--- config.mk ---
export PLATFORM = ihp-sg13g2
export DESIGN_NAME = alu_issue_stage
export DESIGN_NICKNAME = d
export VERILOG_FILES = /design/src/rtl/alu_issue_stage.sv
export SDC_FILE = /design/constraint.sdc
export NUM_CORES = 1
export LEC_CHECK = 0
export BUFFER_PORTS_ARGS = -buffer_cell sg13g2_buf_4
export CORE_UTILIZATION = 35
export DETAILED_ROUTE_END_ITERATION = 10
export PLACE_DENSITY_LB_ADDON = 0.1
export RECOVER_POWER = 100
export SETUP_SLACK_MARGIN = 0.5
export SLEW_MARGIN = 25
export SYNTH_ARGS = -nofsm -noshare
export SYNTH_HDL_FRONTEND = slang
export SYNTH_SLANG_ARGS = --single-unit
--- constraint.sdc ---
create_clock -name clk -period 1.39 [get_ports clk]
set_clock_uncertainty 0.1 [all_clocks]
set_input_delay 0 -clock clk [delete_from_list [all_inputs] [get_ports clk]]
set_output_delay 0 -clock clk [all_outputs]
set_load 0.02 [all_outputs]
--- src/rtl/alu_issue_stage.sv ---
`default_nettype none
// ============================================================================
// Module   : alu_issue_stage
// Purpose  : Issue register in front of the 16-bit ALU. It maps decoded ops to
//            the ALU ctrl code and operands, and uses a 1-entry skid buffer so
//            that in_ready comes straight from a register.
// Revision : 1.0 - initial release
// ============================================================================
module alu_issue_stage #(
    parameter int W      = 16,
    parameter int CTRL_W = 5
) (
    input  logic              clk,
    input  logic              rst,
    input  logic              flush,
    input  logic              in_valid,
    output logic              in_ready,
    input  logic [4:0]        in_op,
    input  logic [W-1:0]      in_rx,
    input  logic [W-1:0]      in_ry,
    input  logic [7:0]        in_imm,
    output logic              out_valid,
    input  logic              out_ready,
    output logic [CTRL_W-1:0] alu_ctrl,
    output logic [W-1:0]      alu_a,
    output logic [W-1:0]      alu_b,
    output logic              illegal,
    output logic [15:0]       issue_cnt
);

    localparam logic [4:0] c_LAST_LEGAL_OP = 5'd18;

    logic [CTRL_W-1:0] w_ctrl;
    logic [W-1:0]      w_a;
    logic [W-1:0]      w_b;
    logic [W-1:0]      w_sx8;
    logic [W-1:0]      w_zx8;
    logic [W-1:0]      w_sh3;
    logic              w_legal;
    logic              w_acc;
    logic              w_acc_legal;
    logic              w_main_free;
    logic              w_out_fire;

    logic              r_out_valid;
    logic [CTRL_W-1:0] r_ctrl;
    logic [W-1:0]      r_a;
    logic [W-1:0]      r_b;
    logic              r_skid_valid;
    logic [CTRL_W-1:0] r_skid_ctrl;
    logic [W-1:0]      r_skid_a;
    logic [W-1:0]      r_skid_b;
    logic              r_illegal;
    logic [15:0]       r_issue_cnt;

    assign w_sx8 = {{(W-8){in_imm[7]}}, in_imm};
    assign w_zx8 = {{(W-8){1'b0}}, in_imm};
    assign w_sh3 = {{(W-3){1'b0}}, in_imm[2:0]};

    // Shift-by-immediate ops pass sh3 unchanged; the ALU treats 0 as a shift of 8.
    always_comb begin
        w_ctrl = '0;
        w_a    = in_rx;
        w_b    = in_ry;
        unique case (in_op)
            5'd0:  begin w_ctrl = CTRL_W'(1);  w_a = '0;    w_b = in_ry; end
            5'd1:  begin w_ctrl = CTRL_W'(2);  end
            5'd2:  begin w_ctrl = CTRL_W'(2);  w_b = w_sx8; end
            5'd3:  begin w_ctrl = CTRL_W'(3);  end
            5'd4:  begin w_ctrl = CTRL_W'(4);  end
            5'd5:  begin w_ctrl = CTRL_W'(5);  end
            5'd6:  begin w_ctrl = CTRL_W'(6);  w_a = in_ry; w_b = '0;    end
            5'd7:  begin w_ctrl = CTRL_W'(7);  end
            5'd8:  begin w_ctrl = CTRL_W'(8);  end
            5'd9:  begin w_ctrl = CTRL_W'(9);  end
            5'd10: begin w_ctrl = CTRL_W'(10); end
            5'd11: begin w_ctrl = CTRL_W'(11); w_a = in_ry; w_b = w_sh3; end
            5'd12: begin w_ctrl = CTRL_W'(12); end
            5'd13: begin w_ctrl = CTRL_W'(13); end
            5'd14: begin w_ctrl = CTRL_W'(14); w_a = in_ry; w_b = w_sh3; end
            5'd15: begin w_ctrl = CTRL_W'(15); w_a = in_ry; w_b = w_sh3; end
            5'd16: begin w_ctrl = CTRL_W'(16); end
            5'd17: begin w_ctrl = CTRL_W'(16); w_b = w_sx8; end
            5'd18: begin w_ctrl = CTRL_W'(1);  w_a = '0;    w_b = w_zx8; end
            default: begin w_ctrl = '0; w_a = '0; w_b = '0; end
        endcase
    end

    assign w_legal     = (in_op <= c_LAST_LEGAL_OP);
    assign w_acc       = in_valid & in_ready & ~flush;
    assign w_acc_legal = w_acc & w_legal;
    assign w_main_free = ~r_out_valid | out_ready;
    assign w_out_fire  = r_out_valid & out_ready;

    always_ff @(posedge clk) begin
        if (rst) begin
            r_out_valid  <= 1'b0;
            r_ctrl       <= '0;
            r_a          <= '0;
            r_b          <= '0;
            r_skid_valid <= 1'b0;
            r_skid_ctrl  <= '0;
            r_skid_a     <= '0;
            r_skid_b     <= '0;
            r_illegal    <= 1'b0;
            r_issue_cnt  <= '0;
        end else begin
            if (w_out_fire)
                r_issue_cnt <= r_issue_cnt + 16'd1;
            if (w_acc & ~w_legal)
                r_illegal <= 1'b1;

            // Flush clears only the valid flags; payload registers keep their contents.
            if (flush) begin
                r_out_valid  <= 1'b0;
                r_skid_valid <= 1'b0;
            end else if (w_main_free) begin
                if (r_skid_valid) begin
                    r_out_valid  <= 1'b1;
                    r_ctrl       <= r_skid_ctrl;
                    r_a          <= r_skid_a;
                    r_b          <= r_skid_b;
                    r_skid_valid <= w_acc_legal;
                    if (w_acc_legal) begin
                        r_skid_ctrl <= w_ctrl;
                        r_skid_a    <= w_a;
                        r_skid_b    <= w_b;
                    end
                end else if (w_acc_legal) begin
                    r_out_valid <= 1'b1;
                    r_ctrl      <= w_ctrl;
                    r_a         <= w_a;
                    r_b         <= w_b;
                end else begin
                    r_out_valid <= 1'b0;
                end
            end else if (w_acc_legal) begin
                r_skid_valid <= 1'b1;
                r_skid_ctrl  <= w_ctrl;
                r_skid_a     <= w_a;
                r_skid_b     <= w_b;
            end
        end
    end

    assign in_ready  = ~r_skid_valid;
    assign out_valid = r_out_valid;
    assign alu_ctrl  = r_ctrl;
    assign alu_a     = r_a;
    assign alu_b     = r_b;
    assign illegal   = r_illegal;
    assign issue_cnt = r_issue_cnt;

endmodule
`default_nettype wire
==> impl_metrics.yaml <==
timing:
  relSlewSlack_pct: 88.6
  setup-tns-final_ps: 0
  timing.fmax_ghz: 0.754
  setup_viol: 0
  fin_crit_sh_pct: 95.4
  setup_ws_ps: 63.4
  period_needed_ps: 1330
  grt_setup_unrepaired: "yes"
  finalHoldViolCount: 0
  holdWs_ps: 17.9
  max_slew.worst_pin.slew_ps: 286
  fanout_violations: 1
  slew_viol_final: 0
synthesis:
  syn_area_sq_mm: 0.00940
  synth-seq-cells: 93
  synth_ff_type: "dfrbpq_1"
  yosys_warnings: 1
  yosysSeqAreaShare_pct: 48.5
  ys_types: 35
  synthCells: 585
  syn_area_per_cell_sq_um: 16.1
global_route:
  grt_antenna_before_repair: 0
  gr-total-overflow: 0
  first_global_vias: 5670
  grt.total_usage_pct: 8.45
  grt_first_pass_wirelength_um: 38100
  grt_max_degree: 17
cts:
  htreeDepth: 4
  cts_max_path_buffers: 2
  clock_sinks: 93
  cts_made_buffers: 17
  root_buffer: "buf_8"
  cts.clk_slew.worst_paths_ps: 30
  tritoncts: "built"
  clock_latency_ps: 300
hold_path:
  hold_class: "input pin to flip-flop"
  min_from: "in_imm[7]"
final_layout:
  stdcell_area_sq_mm: 0.0144
  nFillCells: 1471
  final_cell_mix: "buf_1 (155), tiehi (93), dfrbpq_1 (86)"
  area_growth_syn_to_layout_pct: 52.6
  layout_commonest_cell: "buf_1"
  nNetsFinal: 989
  antenna_cells: 0
  multi_input_area_sq_mm: 0.00443
  layout-drive-gt1-share_pct: 20.9
  seq_area_sq_mm: 0.00457
placement:
  place_ws_ps: 14.2
  port_buffers: 105
  placed_area_sq_mm: 0.0119
  dp.final_hpwl_um: 18400
  place.gp.congestion: 0.501
detailed_routing:
  post_drt_wl_per_cell_um: 25.8
  via_count: 5268
  postRouteAntennaNets: 0
  drtIter0Drc: 218
  drt_wl_total_um: 24600
  drtPass1Iterations: 4
  drc: 0
  vias_per_cell: 5.53
pwr:
  p_per_area_mw_per_mm2: 494
  leakage_nw: 820
  ir_drop_mv: 6.72
outcome:
  violations: "fanout limit"
  status: "complete, but fails checks"
worst_setup_path:
  crit_path_end_kind: "flip-flop"
  crit_path_start_kind: "flip-flop"
  crit_type: "flip-flop to flip-flop"
  cp_data_arrival_time_ps: 1410
  crit_start: "out_valid"
  worstPathRequired_ps: 1470
  rr_startpoint: "out_valid"
  path_max_fanout: 8
floorplan:
  die-area_sq_mm: 0.0396
  row_count: 42
  tapCellCount: 0
  die_y_um: 199
  core_area_sq_mm: 0.0259
  die_w_um: 199
  start_util_pct: 36.3
  pin_count: 106
flow_run:
  drv_cap: 0
-- registers in the layout (all words and copies together), names as in the netlist --
| signal | flops |
|---|---|
| alu_a | 16 |
| alu_b | 16 |
| issue_cnt | 16 |
| r_skid_a | 16 |
| r_skid_b | 16 |
| alu_ctrl | 5 |
| r_skid_ctrl | 5 |
| illegal | 1 |
| out_valid | 1 |
| r_skid_valid | 1 |
-- Yosys cell counts (14+ instances only) --
master | n | area [sq um]
dfrbpq_1 | 93 | 4560
nor2_1 | 57 | 414
o21ai_1 | 51 | 463
nor3_1 | 43 | 390
a21oi_1 | 38 | 345
nand2_1 | 36 | 261
nor4_1 | 33 | 359
nand3_1 | 32 | 290
buf_1 | 23 | 167
and2_1 | 22 | 200
and4_1 | 18 | 261
inv_1 | 17 | 92.5
buf_4 | 16 | 232
a221oi_1 | 14 | 203
-- per-layer routing --
metal | GRT usage (%) | wire length (um)
Metal2 | 20.3 | 13100
Metal5 | 0 | 0
Metal3 | 14.0 | 11200
Metal4 | 0.168 | 361
-- power breakdown --
group	total (W)	internal, W	switching (W)
logic	0.000687	0.000336	0.000351
clock network	0.00269	0.00183	0.000860
registers	0.00371	0.00369	0.0000188
total	0.00709	0.00586	0.00123
-- logic make-up (layout without fill, tap and decap cells) --
logic type	after synthesis	after routing	synth area share, %
AND/OR/NAND/NOR	277	277	27.3
AO/OA/AOI/OAI	118	118	12.6
flip-flops	93	93	48.5
buffers and inverters	77	352	8.49
XOR/XNOR	14	14	2.16
multiplexers	5	5	0.965
other	1	93	0.0772
-- layout make-up --
cell class	count	area share, %
clock buffers	29	5.83
clock inverters	3	0.114
multi-input cells	414	30.9
flip-flops and latches	93	31.8
tie cells	93	4.70
repair buffers	303	25.9
inverters	17	0.733
-- worst max-delay path, stage by stage (launching register included) --
cell	delay, ps
dfrbpq_2	180
nand2b_1	60
buf_1	70
nand3b_1	110
buf_1	100
or2_1	170
buf_8	110
buf_16	80
nor4_1	150
nor4_1	80
-- final timing paths --
| path | endpoint | depth (start not counted) | slack [ps] |
|---|---|---|---|
| setup / recovery | alu_a[15] | 9 | 60 |
| hold reg to reg | alu_b[6] | 2 | 180 |
| hold / removal | alu_b[12] | 6 | 20 |
| setup reg to reg | alu_a[15] | 9 | 60 |
-- what timing repair did --
item,CTS,global route
cloned,0,0
endpoints found under the setup margin,90,96
setup buffers,52,7
endpoints found under the hold margin,73,0
gates resized for setup,117,30
pin swaps,53,27
hold buffers,50,0
-- through the flow --
stage | utilization [%] | instances | power, W
floorplan | - | 677 | 0.00409
global placement | 45.8 | 811 | 0.00430
detailed placement | 45.8 | 811 | 0.00430
CTS | 57.3 | 945 | 0.00717
global route | 55.4 | 952 | 0.00731
finish | 55.4 | 952 | 0.00709
Power figures use the tool's default switching activity.
